## config.mk

```make
export PLATFORM = asap7
export DESIGN_NAME = flag_stack_register_flat
export DESIGN_NICKNAME = d
export VERILOG_FILES = /design/src/rtl/flag_stack_register_if.sv /design/src/rtl/flag_stack_register.sv /design/src/flat_wrapper.sv
export SDC_FILE = /design/constraint.sdc
export NUM_CORES = 1
export LEC_CHECK = 0
export ABC_AREA = 1
export ABC_CLOCK_PERIOD_IN_PS = 310
export BUFFER_PORTS_ARGS = -buffer_cell BUFx2_ASAP7_75t_R
export CAP_MARGIN = 10
export CORE_MARGIN = 0.75
export CORE_UTILIZATION = 45
export CORNER = WC
export DETAILED_ROUTE_END_ITERATION = 8
export PLACE_DENSITY = 0.77
export SYNTH_ARGS = -nofsm -noshare
export SYNTH_HDL_FRONTEND = slang
export SYNTH_SLANG_ARGS = --single-unit
export TNS_END_PERCENT = 1
```

## constraint.sdc

```tcl
# times in ps, capacitances in fF
create_clock -name clk -period 310 [get_ports clk]
set_input_delay 0 -clock clk [delete_from_list [all_inputs] [get_ports clk]]
set_output_delay 0 -clock clk [all_outputs]
set_load 2 [all_outputs]
```

## src/rtl/flag_stack_register_if.sv

```systemverilog
// Bus between the controller and flag_stack_register: ALU flag inputs and
// stack strobes in one direction, live flags and stack status in the other.
interface flag_stack_register_if #(
  parameter int NFLAGS = 5,
  parameter int DEPTH  = 4
);
  localparam int CW = $clog2(DEPTH + 1);

  logic              update;
  logic [NFLAGS-1:0] upd_mask;
  logic [NFLAGS-1:0] flags_in;
  logic              push;
  logic              pop;
  logic              err_clr;

  logic [NFLAGS-1:0] flags;
  logic              cy;
  logic              acy;
  logic              zero;
  logic              sgn;
  logic              parity;
  logic [CW-1:0]     count;
  logic              full;
  logic              empty;
  logic              ovf;
  logic              unf;

  modport master (
    output update, upd_mask, flags_in, push, pop, err_clr,
    input  flags, cy, acy, zero, sgn, parity, count, full, empty, ovf, unf
  );

  modport slave (
    input  update, upd_mask, flags_in, push, pop, err_clr,
    output flags, cy, acy, zero, sgn, parity, count, full, empty, ovf, unf
  );
endinterface

```

## src/rtl/flag_stack_register.sv

```systemverilog
// Live ALU flag register with masked update and a DEPTH-entry LIFO save/restore stack.
// Define FLAG_STACK_ERR_EN to build the sticky ovf/unf error registers.
module flag_stack_register #(
  parameter int NFLAGS = 5,
  parameter int DEPTH  = 4
) (
  input  logic                   clk,
  input  logic                   reset,
  flag_stack_register_if.slave   bus
);
  localparam int CW = $clog2(DEPTH + 1);
  localparam int AW = (DEPTH > 1) ? $clog2(DEPTH) : 1;

  logic [NFLAGS-1:0] flags_q, flags_d;
  logic [CW-1:0]     count_q, count_d;
  logic              full_q, full_d;
  logic              empty_q, empty_d;
  logic [NFLAGS-1:0] mem_q [0:(1<<AW)-1];

  logic              push_ok;
  logic              pop_ok;
  logic [AW-1:0]     wr_idx;
  logic [AW-1:0]     rd_idx;

  // A simultaneous push and pop cancels out: no stack traffic at all.
  assign push_ok = bus.push & ~bus.pop & ~full_q;
  assign pop_ok  = bus.pop & ~bus.push & ~empty_q;
  assign wr_idx  = AW'(count_q);
  assign rd_idx  = AW'(count_q - CW'(1));

  always_comb begin
    flags_d = flags_q;
    count_d = count_q;
    if (bus.update)
      flags_d = (bus.flags_in & bus.upd_mask) | (flags_q & ~bus.upd_mask);
    // Restore overrides any same-cycle ALU update.
    if (pop_ok) begin
      flags_d = mem_q[rd_idx];
      count_d = count_q - CW'(1);
    end else if (push_ok) begin
      count_d = count_q + CW'(1);
    end
    full_d  = (count_d == CW'(DEPTH));
    empty_d = (count_d == '0);
  end

  always_ff @(posedge clk) begin
    if (reset) begin
      flags_q <= '0;
      count_q <= '0;
      full_q  <= 1'b0;
      empty_q <= 1'b1;
    end else begin
      flags_q <= flags_d;
      count_q <= count_d;
      full_q  <= full_d;
      empty_q <= empty_d;
    end
  end

  // The stack holds the pre-update live value; no reset on the storage.
  always_ff @(posedge clk) begin
    if (push_ok)
      mem_q[wr_idx] <= flags_q;
  end

  assign bus.flags  = flags_q;
  assign bus.cy     = flags_q[0];
  assign bus.acy    = flags_q[1];
  assign bus.zero   = flags_q[2];
  assign bus.sgn    = flags_q[3];
  assign bus.parity = flags_q[4];
  assign bus.count  = count_q;
  assign bus.full   = full_q;
  assign bus.empty  = empty_q;

`ifdef FLAG_STACK_ERR_EN
  logic ovf_q, ovf_d;
  logic unf_q, unf_d;

  // A new error in the same cycle as err_clr still leaves the bit set.
  always_comb begin
    ovf_d = bus.err_clr ? 1'b0 : ovf_q;
    unf_d = bus.err_clr ? 1'b0 : unf_q;
    if (bus.push & ~bus.pop & full_q)
      ovf_d = 1'b1;
    if (bus.pop & ~bus.push & empty_q)
      unf_d = 1'b1;
  end

  always_ff @(posedge clk) begin
    if (reset) begin
      ovf_q <= 1'b0;
      unf_q <= 1'b0;
    end else begin
      ovf_q <= ovf_d;
      unf_q <= unf_d;
    end
  end

  assign bus.ovf = ovf_q;
  assign bus.unf = unf_q;
`else
  logic unused_err_clr;
  assign unused_err_clr = &{1'b0, bus.err_clr};
  assign bus.ovf = 1'b0;
  assign bus.unf = 1'b0;
`endif
endmodule

```

## src/flat_wrapper.sv

```systemverilog
// flat-port wrapper written by rule: the top's interface ports become plain ports
module flag_stack_register_flat 
#(
  parameter int NFLAGS = 5,
  parameter int DEPTH  = 4
)
  (clk, reset, bus_update, bus_upd_mask, bus_flags_in, bus_push, bus_pop, bus_err_clr, bus_flags, bus_cy, bus_acy, bus_zero, bus_sgn, bus_parity, bus_count, bus_full, bus_empty, bus_ovf, bus_unf);
  flag_stack_register_if #(.NFLAGS(NFLAGS), .DEPTH(DEPTH)) bus_i ();
  input  logic clk;
  input  logic reset;
  input wire logic [$bits(bus_i.update)-1:0] bus_update;
  input wire logic [$bits(bus_i.upd_mask)-1:0] bus_upd_mask;
  input wire logic [$bits(bus_i.flags_in)-1:0] bus_flags_in;
  input wire logic [$bits(bus_i.push)-1:0] bus_push;
  input wire logic [$bits(bus_i.pop)-1:0] bus_pop;
  input wire logic [$bits(bus_i.err_clr)-1:0] bus_err_clr;
  output wire logic [$bits(bus_i.flags)-1:0] bus_flags;
  output wire logic [$bits(bus_i.cy)-1:0] bus_cy;
  output wire logic [$bits(bus_i.acy)-1:0] bus_acy;
  output wire logic [$bits(bus_i.zero)-1:0] bus_zero;
  output wire logic [$bits(bus_i.sgn)-1:0] bus_sgn;
  output wire logic [$bits(bus_i.parity)-1:0] bus_parity;
  output wire logic [$bits(bus_i.count)-1:0] bus_count;
  output wire logic [$bits(bus_i.full)-1:0] bus_full;
  output wire logic [$bits(bus_i.empty)-1:0] bus_empty;
  output wire logic [$bits(bus_i.ovf)-1:0] bus_ovf;
  output wire logic [$bits(bus_i.unf)-1:0] bus_unf;
  assign bus_i.update = bus_update;
  assign bus_i.upd_mask = bus_upd_mask;
  assign bus_i.flags_in = bus_flags_in;
  assign bus_i.push = bus_push;
  assign bus_i.pop = bus_pop;
  assign bus_i.err_clr = bus_err_clr;
  assign bus_flags = bus_i.flags;
  assign bus_cy = bus_i.cy;
  assign bus_acy = bus_i.acy;
  assign bus_zero = bus_i.zero;
  assign bus_sgn = bus_i.sgn;
  assign bus_parity = bus_i.parity;
  assign bus_count = bus_i.count;
  assign bus_full = bus_i.full;
  assign bus_empty = bus_i.empty;
  assign bus_ovf = bus_i.ovf;
  assign bus_unf = bus_i.unf;
  flag_stack_register #(.NFLAGS(NFLAGS), .DEPTH(DEPTH)) u_core (.clk(clk), .reset(reset), .bus(bus_i));
endmodule
```

Word-level counts from Yosys, hierarchy flattened

Memory sizes are Yosys's and may differ from the RTL's.
Index checks and enable logic that the tools add are counted.

Add/sub/neg operators: 2
Equality and inequality tests: 1
Muxes and demuxes: 6
Bitwise operators: 12
Reduce and logical (&&, ||, !) cells: 2

Operators with widths:

| operator            | number |
|---|---|
| $and 5x5->5         | 2 |
| $mux 5              | 2 |
| $mux 3              | 2 |
| $not 5->5           | 1 |
| $or 5x5->5          | 1 |
| $and 1x1->1         | 4 |
| $not 1->1           | 4 |
| $add 3x1->3 const B | 1 |
| $eq 3x3->1 const B  | 1 |
| $logic_not 3->1     | 1 |
| $sub 3x1->3 const B | 1 |
| $mux 1              | 2 |
| $reduce_bool 2->1   | 1 |

Flip-flop bits (word level): 10
Memory bits (writable): 20
Input port bits: 16
Output and inout bits: 17
Logic and storage cells: 28
Memories kept: 1

Memory list:

| memory       | words | bits a word | read ports | clocked after Yosys merged registers in | write ports | line                      | source |
|---|---|---|---|---|---|---|---|
| u_core.mem_q | 4     | 5           | 1          | 0                                       | 1           | flag_stack_register.sv:18 | `logic [NFLAGS-1:0] mem_q [0:(1<<AW)-1];` |

Longest topological paths before layout

Gate-level depths: netlist of run 1.

Depth after elaboration: 6
Depth in mapped cells: 7
Gate-level depth less buffers: 6

Worst setup path before layout of run 1

No wires, ideal clock.

Path kind: register to register
Start: reg u_core.full_q, in the netlist u_core.bus.full
End: mem u_core.mem_q[2][3]
Library setup time: 9.4 ps
Data arrival time: 292.0 ps
Data required time: 300.6 ps
Slack: 8.6 ps
Stages on the path, launching flop included: 7
Path buffers: 1
Clock period less this slack: 301.4 ps
Cell sequence: DFFHQNx1 INVx2 NOR3x2 AND3x1 BUFx6f NOR2x1 AO21x2

Cells in the longest elaborated chain, start to end: 4

RTL lines:

| item                         | line                      | source |
|---|---|---|
| start, declared              | flag_stack_register.sv:16 | `logic full_q, full_d;` |
| start signal, assigned       | flag_stack_register.sv:56 | `full_q <= full_d;` |
| $not 1->1                    | flag_stack_register.sv:26 | `assign push_ok = bus.push & ~bus.pop & ~full_q;` |
| $and 1x1->1                  | flag_stack_register.sv:26 |  |
| $mux 1                       | flag_stack_register.sv:63 | `if (push_ok)` |
| $mux 1 (not written as such) | flag_stack_register.sv:64 | `mem_q[wr_idx] <= flags_q;` |
| end, declared                | flag_stack_register.sv:18 |  |

No other way between the ends.

Final worst setup path of run 1

Start: reg u_core.full_q, in the netlist u_core.bus.full
End: mem u_core.mem_q[1][4]

The elaborated chain is that of the path after synthesis.

==> results of run 1 <==
==> stage by stage <==
stage	util	instances	instance area, µm²	setup slack [ps]
CTS	0.565	288	28.9	-5.15
global placement	0.548	277	28.1	4.96
global route	0.567	288	29.0	-14.4
floorplan	-	195	24.3	8.62
finish	0.567	288	29.0	-4.35
detailed placement	0.548	277	28.1	-2.42
==> cells by family (layout without fill, tap and decap cells) <==
| group | count (synthesis) | after routing | share of synthesized area |
|---|---|---|---|
| buffers and inverters | 40 | 81 | 0.116 |
| and+or+nand+nor | 80 | 80 | 0.341 |
| AOI/OAI and AO/OA | 42 | 42 | 0.173 |
| xor gates and xnor gates | 1 | 1 | 0.00722 |
| DFF | 30 | 30 | 0.361 |
| other | 1 | 2 | 0.00180 |
==> state kept, by name, indices dropped and copies added (netlist names) <==
signal / count
u_core.bus.count: 3
u_core.bus.empty: 1
u_core.bus.flags: 5
u_core.bus.full: 1
u_core.mem_q: 20
==> how the worst max path moves through the flow <==
stage                              startpoint                 end  slack (ps)  depth (start not counted)
final                         u_core.bus.full  u_core.mem_q[1][4]          -4                          6
after global routing      u_core.bus.count[0]     u_core.bus.full         -14                          6
after CTS                     u_core.bus.full  u_core.mem_q[2][4]          -5                          6
after detailed placement      u_core.bus.full  u_core.mem_q[2][2]          -2                          6
after global placement        u_core.bus.full  u_core.mem_q[2][4]           5                          6
after floorplan               u_core.bus.full  u_core.mem_q[2][3]           9                          6
==> per-layer routing <==
metal,wire [µm],vias up,share of wire
M1,-,703,-
M2,167,918,0.40
M3,200,74,0.48
M4,32,26,0.077
M5,15,0,0.036
M6,0,0,0
M7,0,-,0
==> worst max-delay path: stages (launching register included) <==
cell                  delay, ps
DFFHQNx1_ASAP7_75t_R        111
INVx2_ASAP7_75t_R            32
NOR3x2_ASAP7_75t_R           31
AND3x1_ASAP7_75t_R           45
BUFx6f_ASAP7_75t_R           36
NOR2x1_ASAP7_75t_R           17
AO21x2_ASAP7_75t_R           39
==> placed cells by master (no fill, tap or decap), types with 2 or more instances in the layout <==
cell type             netlist  routed
NAND2x1_ASAP7_75t_R         9       9
TIELOx1_ASAP7_75t_R         1       2
AOI21x1_ASAP7_75t_R         5       5
DFFHQNx1_ASAP7_75t_R       30      30
OAI21x1_ASAP7_75t_R         6       6
NAND2x2_ASAP7_75t_R         2       2
INVx1_ASAP7_75t_R          17      16
AND4x1_ASAP7_75t_R          5       5
NOR2x2_ASAP7_75t_R          4       4
INVx2_ASAP7_75t_R           5       6
AO21x2_ASAP7_75t_R         10      10
NAND3x1_ASAP7_75t_R         4       4
INVx3_ASAP7_75t_R           1       2
BUFx6f_ASAP7_75t_R          6       8
NOR3x1_ASAP7_75t_R          2       2
AO21x1_ASAP7_75t_R         20      20
OR3x1_ASAP7_75t_R          23      23
NOR2x1_ASAP7_75t_R         25      25
BUFx2_ASAP7_75t_R           9      46
==> power groups by stage <==
stage / registers (µW) / clock network (µW) / logic [µW]
3_3_place_gp: 153 / 0 / 97.0
3_5_place_dp: 154 / 0 / 98.4
6_report: 150 / 48.7 / 99.3
2_1_floorplan: 151 / 0 / 84.2
5_1_grt: 151 / 52.4 / 105
4_1_cts: 150 / 49.3 / 99.5
==> area by class of cell <==
cell class              count  area (µm²)  area share
clock buffers               6       0.481      0.0166
clock inverters             1      0.0729     0.00251
inverters                  24        1.21      0.0417
multi-input cells         123        12.7       0.436
flip-flops and latches     30        8.75       0.302
well taps                  52        1.52      0.0523
tie cells                   2      0.0875     0.00302
repair buffers             50        4.24       0.146
==> what timing repair did <==
action,CTS,global route
cloned,0,0
pin swaps,4,3
gates resized for setup,0,4
endpoints found under the hold margin,10,0
hold buffers,4,0
endpoints found under the setup margin,10,23
==> flow_summary.html, run 1 <==
<table>
<tr><th>Metric</th><th>Value</th></tr>
<tr><th colspan="2">Run status</th></tr>
<tr><td>Status</td><td>finished, violations left</td></tr>
<tr><td>Failing checks</td><td>negative setup slack</td></tr>
<tr><th colspan="2">Flow run</th></tr>
<tr><td>Max-cap check violation count</td><td>0</td></tr>
<tr><th colspan="2">Floorplan</th></tr>
<tr><td>Floorplan core area</td><td>51.2 µm²</td></tr>
<tr><td>I/O pin total</td><td>33</td></tr>
<tr><td>Initial cell density of the core</td><td>0.474</td></tr>
<tr><td>Height of the chip</td><td>8.84 µm</td></tr>
<tr><td>Total die area</td><td>78.1 µm²</td></tr>
<tr><td>Row count</td><td>26</td></tr>
<tr><td>Die Width</td><td>8.84 µm</td></tr>
<tr><th colspan="2">Finish</th></tr>
<tr><td>Final net count</td><td>252</td></tr>
<tr><td>Area growth from synthesis to layout</td><td>19.7%</td></tr>
<tr><td>Fraction of layout instances using a drive strength above 1</td><td>0.364</td></tr>
<tr><td>Antenna cells</td><td>0</td></tr>
<tr><td>Fill count</td><td>293</td></tr>
<tr><th colspan="2">CTS</th></tr>
<tr><td>Post-CTS clock slew at the launch and capture registers of the worst setup and hold paths</td><td>45 ps</td></tr>
<tr><td>Clock sink total</td><td>30</td></tr>
<tr><td>Worst-skew pair later-pin latency</td><td>75 ps</td></tr>
<tr><td>Clock tree root driver cell</td><td>BUFx2_ASAP7_75t_R</td></tr>
<tr><td>Clock tree from TritonCTS</td><td>built</td></tr>
<tr><td>Buffers inserted during post-CTS setup optimization</td><td>0</td></tr>
<tr><td>Number of buffers inserted during clock tree synthesis</td><td>5</td></tr>
<tr><td>CTS max path bufs</td><td>2</td></tr>
<tr><td># H-tree levels</td><td>2</td></tr>
<tr><th colspan="2">Timing</th></tr>
<tr><td>Unrepaired setup endpoints after global routing</td><td>true</td></tr>
<tr><td>Max-Slew Margin vs Limit</td><td>0.749</td></tr>
<tr><td>Hold Worst Slack</td><td>8.07 ps</td></tr>
<tr><td>Final hold viol count</td><td>0</td></tr>
<tr><td>Final critical-path share of the clock period</td><td>1.01</td></tr>
<tr><td>Fin worst setup slack</td><td>-4.35 ps</td></tr>
<tr><td>Final total negative setup slack</td><td>-23.3 ps</td></tr>
<tr><td>Count of endpoints failing setup in the final report</td><td>10</td></tr>
<tr><td>Skew final</td><td>6.87 ps</td></tr>
<tr><td>Tightest Pin Transition</td><td>80.5 ps</td></tr>
<tr><td>Final Critical Period</td><td>314 ps</td></tr>
<tr><td>Slew Limit Fails</td><td>0</td></tr>
<tr><td>Fmax</td><td>3.18 GHz</td></tr>
<tr><th colspan="2">Synthesis</th></tr>
<tr><td>Mapped cell area</td><td>24.2 µm²</td></tr>
<tr><td>Most common cell in the synthesized netlist</td><td>DFFHQNx1_ASAP7_75t_R</td></tr>
<tr><td>Synthesized instance count</td><td>194</td></tr>
<tr><td>Flip-flop cell with the highest count after synthesis</td><td>DFFHQNx1_ASAP7_75t_R</td></tr>
<tr><td>Most used standard cells in the synthesized netlist</td><td>30 x DFFHQNx1_ASAP7_75t_R, 25 x NOR2x1_ASAP7_75t_R, 23 x OR3x1_ASAP7_75t_R, 20 x AO21x1_ASAP7_75t_R, 17 x INVx1_ASAP7_75t_R</td></tr>
<tr><td>Sequential-to-total area share from yosys stat</td><td>0.361</td></tr>
<tr><td>Share of the synthesized area in the top cell type</td><td>0.361</td></tr>
<tr><td>Unique masters post-synth</td><td>28</td></tr>
<tr><td>Cells taking the most area after synthesis</td><td>DFFHQNx1_ASAP7_75t_R 36%, NOR2x1_ASAP7_75t_R 9.0%, OR3x1_ASAP7_75t_R 8.3%</td></tr>
<tr><td>Number of storage elements in the synthesis netlist</td><td>30</td></tr>
<tr><td>Post-Synthesis Mean Instance Area</td><td>0.125 µm²</td></tr>
<tr><td>Ys Warns</td><td>1</td></tr>
<tr><td>Cell taking the most area after synthesis</td><td>DFFHQNx1_ASAP7_75t_R</td></tr>
<tr><td>Ys async rst share</td><td>0</td></tr>
<tr><th colspan="2">Hold path</th></tr>
<tr><td>Worst Hold Class</td><td>primary input to flop</td></tr>
<tr><td>Worst Hold Path Cells</td><td>5</td></tr>
<tr><td>End point of the worst hold path</td><td>u_core.bus.flags[1]</td></tr>
<tr><td>Start point of the worst hold path</td><td>bus_upd_mask[1]</td></tr>
<tr><th colspan="2">Drt</th></tr>
<tr><td>First drt pass iteration count</td><td>2</td></tr>
<tr><td>Total via count after detailed routing</td><td>1721</td></tr>
<tr><td>DRC violation total after the first TritonRoute iteration</td><td>8</td></tr>
<tr><td>Post-detailed-route wirelength per cell</td><td>1.44 µm</td></tr>
<tr><td>Detail-routed via count per cell</td><td>5.98</td></tr>
<tr><td>DRC viols</td><td>0</td></tr>
<tr><td>Total length of routed wires</td><td>415 µm</td></tr>
<tr><td>Antenna Violating Nets Remaining</td><td>0</td></tr>
<tr><th colspan="2">Pwr</th></tr>
<tr><td>Sequential cell fraction of total power</td><td>0.503</td></tr>
<tr><td>Net switching share of the total power</td><td>0.307</td></tr>
<tr><td>Internal power</td><td>206 µW</td></tr>
<tr><td>Peak supply drop</td><td>2.60 mV</td></tr>
<tr><td>Clock share of power</td><td>0.164</td></tr>
<tr><td>Power density over the cells</td><td>10300 nW/µm²</td></tr>
<tr><td>Total power consumption of the routed design</td><td>298 µW</td></tr>
<tr><td>Leakage dissipation</td><td>0.353 µW</td></tr>
<tr><td>Switching power</td><td>91.3 µW</td></tr>
<tr><td>Share of power burned in combinational logic</td><td>0.334</td></tr>
<tr><th colspan="2">Global route</th></tr>
<tr><td>M4 demand-to-capacity share in global routing</td><td>0.0298</td></tr>
<tr><td>Vias in the first global route</td><td>1676</td></tr>
<tr><td>M3 track demand over resource</td><td>0.141</td></tr>
<tr><td>Global Route Usage Sum</td><td>0.0732</td></tr>
<tr><td>Overflow left after global routing</td><td>0</td></tr>
<tr><td>Most used routing layer in global routing</td><td>M2</td></tr>
<tr><td>Global-route wire length before repair</td><td>715 µm</td></tr>
<tr><td>Pin count of the biggest net entering global routing</td><td>16</td></tr>
<tr><td>GR Layer Usage M2</td><td>0.160</td></tr>
<tr><th colspan="2">Setup path</th></tr>
<tr><td>Kind of capture point of the worst setup path</td><td>flop</td></tr>
<tr><td>Nature of the critical path startpoint</td><td>flop</td></tr>
<tr><td>Number of cell instances on the worst register-to-register path</td><td>6</td></tr>
<tr><td>Required time at the endpoint of the critical path</td><td>382 ps</td></tr>
<tr><td>FF-to-FF setup slack</td><td>-4 ps</td></tr>
<tr><td>Type of the setup path with the least slack</td><td>flop to flop</td></tr>
<tr><td>Maximum fanout along the worst path</td><td>10</td></tr>
<tr><td>Reg-to-Reg Start</td><td>u_core.bus.full</td></tr>
<tr><td>Arrival time reported for the critical path endpoint</td><td>386 ps</td></tr>
<tr><td>Worst R2R End</td><td>u_core.mem_q[1][4]</td></tr>
<tr><th colspan="2">Place</th></tr>
<tr><td>Placer Congestion</td><td>0.529</td></tr>
<tr><td>Half-perimeter wire length of the detailed placement result</td><td>323 µm</td></tr>
<tr><td>Buffers on Ports</td><td>29</td></tr>
</table>
(Power assumes the default switching activity.)
==> run 2: changes to the inputs <==
--- a/config.mk
+++ b/config.mk
@@ -5,7 +5,6 @@
 export SDC_FILE = /design/constraint.sdc
 export NUM_CORES = 1
 export LEC_CHECK = 0
-export ABC_AREA = 1
 export ABC_CLOCK_PERIOD_IN_PS = 310
 export BUFFER_PORTS_ARGS = -buffer_cell BUFx2_ASAP7_75t_R
 export CAP_MARGIN = 10
@@ -13,6 +12,7 @@
 export CORE_UTILIZATION = 45
 export CORNER = WC
 export DETAILED_ROUTE_END_ITERATION = 8
+export GPL_ROUTABILITY_DRIVEN = 0
 export PLACE_DENSITY = 0.77
 export SYNTH_ARGS = -nofsm -noshare
 export SYNTH_HDL_FRONTEND = slang
==> run 2 against run 1 <==
Net effect:
- the run still ends with negative setup slack unresolved
- worst setup slack worse by 8.5 ps
- highest routed layer unchanged
- register-to-register slack lost 8 ps
- hold slack worse by 6.5 ps
- critical path type unchanged
- sequential cell count did not move
- final cell count fell by 0.35%
- area after synthesis is 4.3% lower
==> flow_summary.html, run 2 <==
<table>
<tr><th>Metric</th><th>Value</th></tr>
<tr><th colspan="2">Run status</th></tr>
<tr><td>Status</td><td>finished, violations left (unchanged)</td></tr>
<tr><td>Failing checks</td><td>negative setup slack (unchanged)</td></tr>
<tr><th colspan="2">Drt</th></tr>
<tr><td>DRC viols</td><td>0 (unchanged)</td></tr>
<tr><td>First drt pass iteration count</td><td>2 (unchanged)</td></tr>
<tr><td>Total via count after detailed routing</td><td>1791 (was 1721)</td></tr>
<tr><td>DRC violation total after the first TritonRoute iteration</td><td>34 (was 8)</td></tr>
<tr><td>Antenna Violating Nets Remaining</td><td>0 (unchanged)</td></tr>
<tr><td>Total length of routed wires</td><td>454 µm (was 415 µm)</td></tr>
<tr><td>Routed length on M4</td><td>37 µm (was 32 µm)</td></tr>
<tr><td>Detail-routed via count per cell</td><td>6.24 (was 5.98)</td></tr>
<tr><td>Post-detailed-route wirelength per cell</td><td>1.58 µm (was 1.44 µm)</td></tr>
<tr><td>Amount of wire on M3 after detailed routing</td><td>213 µm (was 200 µm)</td></tr>
<tr><td>Routed length on M2</td><td>187 µm (was 167 µm)</td></tr>
<tr><th colspan="2">Finish</th></tr>
<tr><td>Most used cells in the layout excluding fill and tap cells</td><td>50 x BUFx2_ASAP7_75t_R, 30 x DFFHQNx1_ASAP7_75t_R, 23 x NAND2x1_ASAP7_75t_R (was 46 x BUFx2_ASAP7_75t_R, 30 x DFFHQNx1_ASAP7_75t_R, 25 x NOR2x1_ASAP7_75t_R)</td></tr>
<tr><td>Antenna cells</td><td>0 (unchanged)</td></tr>
<tr><td>Fraction of layout instances using a drive strength above 1</td><td>0.426 (was 0.364)</td></tr>
<tr><td>Biggest register</td><td>u_core.mem_q (unchanged)</td></tr>
<tr><td>Most common cell after layout, fill and taps aside</td><td>BUFx2_ASAP7_75t_R (unchanged)</td></tr>
<tr><td>Largest register FFs</td><td>20 (unchanged)</td></tr>
<tr><td>Final net count</td><td>252 (unchanged)</td></tr>
<tr><td>Area growth from synthesis to layout</td><td>22.4% (was 19.7%)</td></tr>
<tr><td>Final cell count without fillers</td><td>287 (was 288)</td></tr>
<tr><td>Fill count</td><td>273 (was 293)</td></tr>
<tr><th colspan="2">Setup path</th></tr>
<tr><td>Kind of capture point of the worst setup path</td><td>flop (unchanged)</td></tr>
<tr><td>Reg-to-Reg Start</td><td>u_core.bus.count[1] (was u_core.bus.full)</td></tr>
<tr><td>Type of the setup path with the least slack</td><td>flop to flop (unchanged)</td></tr>
<tr><td>Nature of the critical path startpoint</td><td>flop (unchanged)</td></tr>
<tr><td>Arrival time reported for the critical path endpoint</td><td>377 ps (was 386 ps)</td></tr>
<tr><td>Required time at the endpoint of the critical path</td><td>364 ps (was 382 ps)</td></tr>
<tr><td>Worst R2R End</td><td>u_core.bus.flags[4] (was u_core.mem_q[1][4])</td></tr>
<tr><td>FF-to-FF setup slack</td><td>-13 ps (was -4 ps)</td></tr>
<tr><td>Maximum fanout along the worst path</td><td>7 (was 10)</td></tr>
<tr><td>Number of cell instances on the worst register-to-register path</td><td>6 (unchanged)</td></tr>
<tr><th colspan="2">Synthesis</th></tr>
<tr><td>Sequential-to-total area share from yosys stat</td><td>0.377 (was 0.361)</td></tr>
<tr><td>Unique masters post-synth</td><td>24 (was 28)</td></tr>
<tr><td>Share of the synthesized area in the top cell type</td><td>0.377 (was 0.361)</td></tr>
<tr><td>Cell taking the most area after synthesis</td><td>DFFHQNx1_ASAP7_75t_R (unchanged)</td></tr>
<tr><td>Number of storage elements in the synthesis netlist</td><td>30 (unchanged)</td></tr>
<tr><td>Cells taking the most area after synthesis</td><td>DFFHQNx1_ASAP7_75t_R 38%, NAND2x1_ASAP7_75t_R 8.7%, AOI21x1_ASAP7_75t_R 8.5% (was DFFHQNx1_ASAP7_75t_R 36%, NOR2x1_ASAP7_75t_R 9.0%, OR3x1_ASAP7_75t_R 8.3%)</td></tr>
<tr><td>Mapped cell area</td><td>23.2 µm² (was 24.2 µm²)</td></tr>
<tr><td>Flip-flop cell with the highest count after synthesis</td><td>DFFHQNx1_ASAP7_75t_R (unchanged)</td></tr>
<tr><td>Most used standard cells in the synthesized netlist</td><td>30 x DFFHQNx1_ASAP7_75t_R, 23 x NAND2x1_ASAP7_75t_R, 20 x AND3x1_ASAP7_75t_R, 19 x INVx1_ASAP7_75t_R, 17 x AOI21x1_ASAP7_75t_R (was 30 x DFFHQNx1_ASAP7_75t_R, 25 x NOR2x1_ASAP7_75t_R, 23 x OR3x1_ASAP7_75t_R, 20 x AO21x1_ASAP7_75t_R, 17 x INVx1_ASAP7_75t_R)</td></tr>
<tr><td>Ys async rst share</td><td>0 (unchanged)</td></tr>
<tr><td>Post-Synthesis Mean Instance Area</td><td>0.123 µm² (was 0.125 µm²)</td></tr>
<tr><td>Most common cell in the synthesized netlist</td><td>DFFHQNx1_ASAP7_75t_R (unchanged)</td></tr>
<tr><td>Ys Warns</td><td>1 (unchanged)</td></tr>
<tr><td>Synthesized instance count</td><td>189 (was 194)</td></tr>
<tr><th colspan="2">Global route</th></tr>
<tr><td>Vias in the first global route</td><td>1640 (was 1676)</td></tr>
<tr><td>Global-route wire length before repair</td><td>743 µm (was 715 µm)</td></tr>
<tr><td>Overflow left after global routing</td><td>0 (unchanged)</td></tr>
<tr><td>Pin count of the biggest net entering global routing</td><td>13 (was 16)</td></tr>
<tr><td>Global Route Usage Sum</td><td>0.0778 (was 0.0732)</td></tr>
<tr><th colspan="2">Floorplan</th></tr>
<tr><td>Row count</td><td>26 (unchanged)</td></tr>
<tr><td>Height of the chip</td><td>8.68 µm (was 8.84 µm)</td></tr>
<tr><td>Initial cell density of the core</td><td>0.464 (was 0.474)</td></tr>
<tr><td>Floorplan core area</td><td>50.0 µm² (was 51.2 µm²)</td></tr>
<tr><td>I/O pin total</td><td>33 (unchanged)</td></tr>
<tr><td>Die Width</td><td>8.68 µm (was 8.84 µm)</td></tr>
<tr><td>Total die area</td><td>75.3 µm² (was 78.1 µm²)</td></tr>
<tr><th colspan="2">Place</th></tr>
<tr><td>Worst slack at placement</td><td>-11.4 ps (was -2.42 ps)</td></tr>
<tr><td>Total placed cells including tap cells</td><td>268 (was 277)</td></tr>
<tr><td>Half-perimeter wire length of the detailed placement result</td><td>325 µm (was 323 µm)</td></tr>
<tr><td>Buffers on Ports</td><td>29 (unchanged)</td></tr>
<tr><th colspan="2">Hold path</th></tr>
<tr><td>Worst Hold Path Cells</td><td>4 (was 5)</td></tr>
<tr><td>Worst Hold Class</td><td>primary input to flop (unchanged)</td></tr>
<tr><td>End point of the worst hold path</td><td>u_core.bus.flags[2] (was u_core.bus.flags[1])</td></tr>
<tr><td>Start point of the worst hold path</td><td>bus_upd_mask[2] (was bus_upd_mask[1])</td></tr>
<tr><th colspan="2">Timing</th></tr>
<tr><td>Fin worst setup slack</td><td>-12.8 ps (was -4.35 ps)</td></tr>
<tr><td>Hold Worst Slack</td><td>1.56 ps (was 8.07 ps)</td></tr>
<tr><td>Slew Limit Fails</td><td>0 (unchanged)</td></tr>
<tr><td>Skew final</td><td>6.68 ps (was 6.87 ps)</td></tr>
<tr><td>Max-Slew Margin vs Limit</td><td>0.651 (was 0.749)</td></tr>
<tr><td>Final total negative setup slack</td><td>-137 ps (was -23.3 ps)</td></tr>
<tr><td>Tightest Pin Transition</td><td>112 ps (was 80.5 ps)</td></tr>
<tr><td>Count of endpoints failing setup in the final report</td><td>18 (was 10)</td></tr>
<tr><td>Fmax</td><td>3.10 GHz (was 3.18 GHz)</td></tr>
<tr><td>Final hold viol count</td><td>0 (unchanged)</td></tr>
<tr><td>Final critical-path share of the clock period</td><td>1.04 (was 1.01)</td></tr>
<tr><td>Final Critical Period</td><td>323 ps (was 314 ps)</td></tr>
<tr><td>Unrepaired setup endpoints after global routing</td><td>true (unchanged)</td></tr>
<tr><th colspan="2">Pwr</th></tr>
<tr><td>Power density over the cells</td><td>9530 nW/µm² (was 10300 nW/µm²)</td></tr>
<tr><td>Peak supply drop</td><td>2.14 mV (was 2.60 mV)</td></tr>
<tr><td>Leakage dissipation</td><td>0.352 µW (was 0.353 µW)</td></tr>
<tr><th colspan="2">CTS</th></tr>
<tr><td>Clock tree from TritonCTS</td><td>built (unchanged)</td></tr>
<tr><td># H-tree levels</td><td>2 (unchanged)</td></tr>
<tr><td>Worst-skew pair later-pin latency</td><td>75 ps (about the same)</td></tr>
<tr><td>Post-CTS clock slew at the launch and capture registers of the worst setup and hold paths</td><td>44 ps (was 45 ps)</td></tr>
<tr><td>Clock tree root driver cell</td><td>BUFx2_ASAP7_75t_R (unchanged)</td></tr>
<tr><td>CTS max path bufs</td><td>2 (unchanged)</td></tr>
<tr><td>Number of buffers inserted during clock tree synthesis</td><td>5 (unchanged)</td></tr>
<tr><td>Clock sink total</td><td>30 (unchanged)</td></tr>
<tr><th colspan="2">Flow run</th></tr>
<tr><td>Max-cap check violation count</td><td>0 (unchanged)</td></tr>
</table>
[run 2: worst max-delay path: stages (launching register included)]
cell	delay, ps
DFFHQNx1_ASAP7_75t_R	105
BUFx6f_ASAP7_75t_R	44
BUFx6f_ASAP7_75t_R	32
NAND2x1_ASAP7_75t_R	17
OA211x2_ASAP7_75t_R	40
OR3x1_ASAP7_75t_R	25
AND3x1_ASAP7_75t_R	36
[run 2: routing by layer]
layer,track usage,vias up,share of wire
M7,0,-,0
M6,0,0,0
M5,0.0273,0,0.033
M4,0.0287,25,0.081
M3,0.147,101,0.47
M2,0.177,932,0.41
M1,-,733,-
[run 2: cell type report]
cell class,instances,area [µm²],area share
multi-input cells,119,12.0,0.424
well taps,52,1.52,0.0534
tie cells,2,0.0875,0.00308
flip-flops and latches,30,8.75,0.308
repair buffers,55,4.45,0.157
clock buffers,6,0.481,0.0169
inverters,23,1.06,0.0375
[run 2: logic make-up (layout without fill, tap and decap cells)]
family	after synthesis	count (layout)	share of synthesized area
flops	30	30	0.377
buf+inv	39	84	0.106
compound gates	46	46	0.224
other cells	1	2	0.00189
simple gates	73	73	0.292
[run 2: repair_timing]
item | in CTS | in global routing
resized for setup | 5 | 2
setup endpoints to repair | 19 | 27
pin swaps | 0 | 3
endpoints found under the hold margin | 10 | 2
cloned | 1 | 0
setup buffers | 5 | 0
hold buffers | 5 | 2
[run 2: how the worst max path moves through the flow]
stage	start	to	slack, ps	cells after the start
3_3_place_gp	u_core.bus.count[1]	u_core.bus.count[2]	-6	5
5_1_grt	u_core.bus.count[0]	bus_count[0]	-19	3
6_report	u_core.bus.count[1]	u_core.bus.flags[4]	-13	6
3_5_place_dp	u_core.bus.count[1]	u_core.bus.count[2]	-11	5
2_1_floorplan	u_core.bus.full	u_core.mem_q[3][0]	-18	5
4_1_cts	u_core.bus.count[1]	u_core.bus.flags[4]	-8	6
[run 2: power breakdown]
group / internal, µW / switching [µW] / total (µW)
combinational: 44.0 / 33.8 / 78.0
sequential: 129 / 16.6 / 146
clock: 17.4 / 29.1 / 46.6
[run 2: metrics by stage]
stage	utilization	total power, µW	area [µm²]
after floorplan	-	210	23.3
after global placement	0.532	222	26.6
after detailed placement	0.532	223	26.6
after CTS	0.563	270	28.2
after global routing	0.567	279	28.4
final	0.567	271	28.4
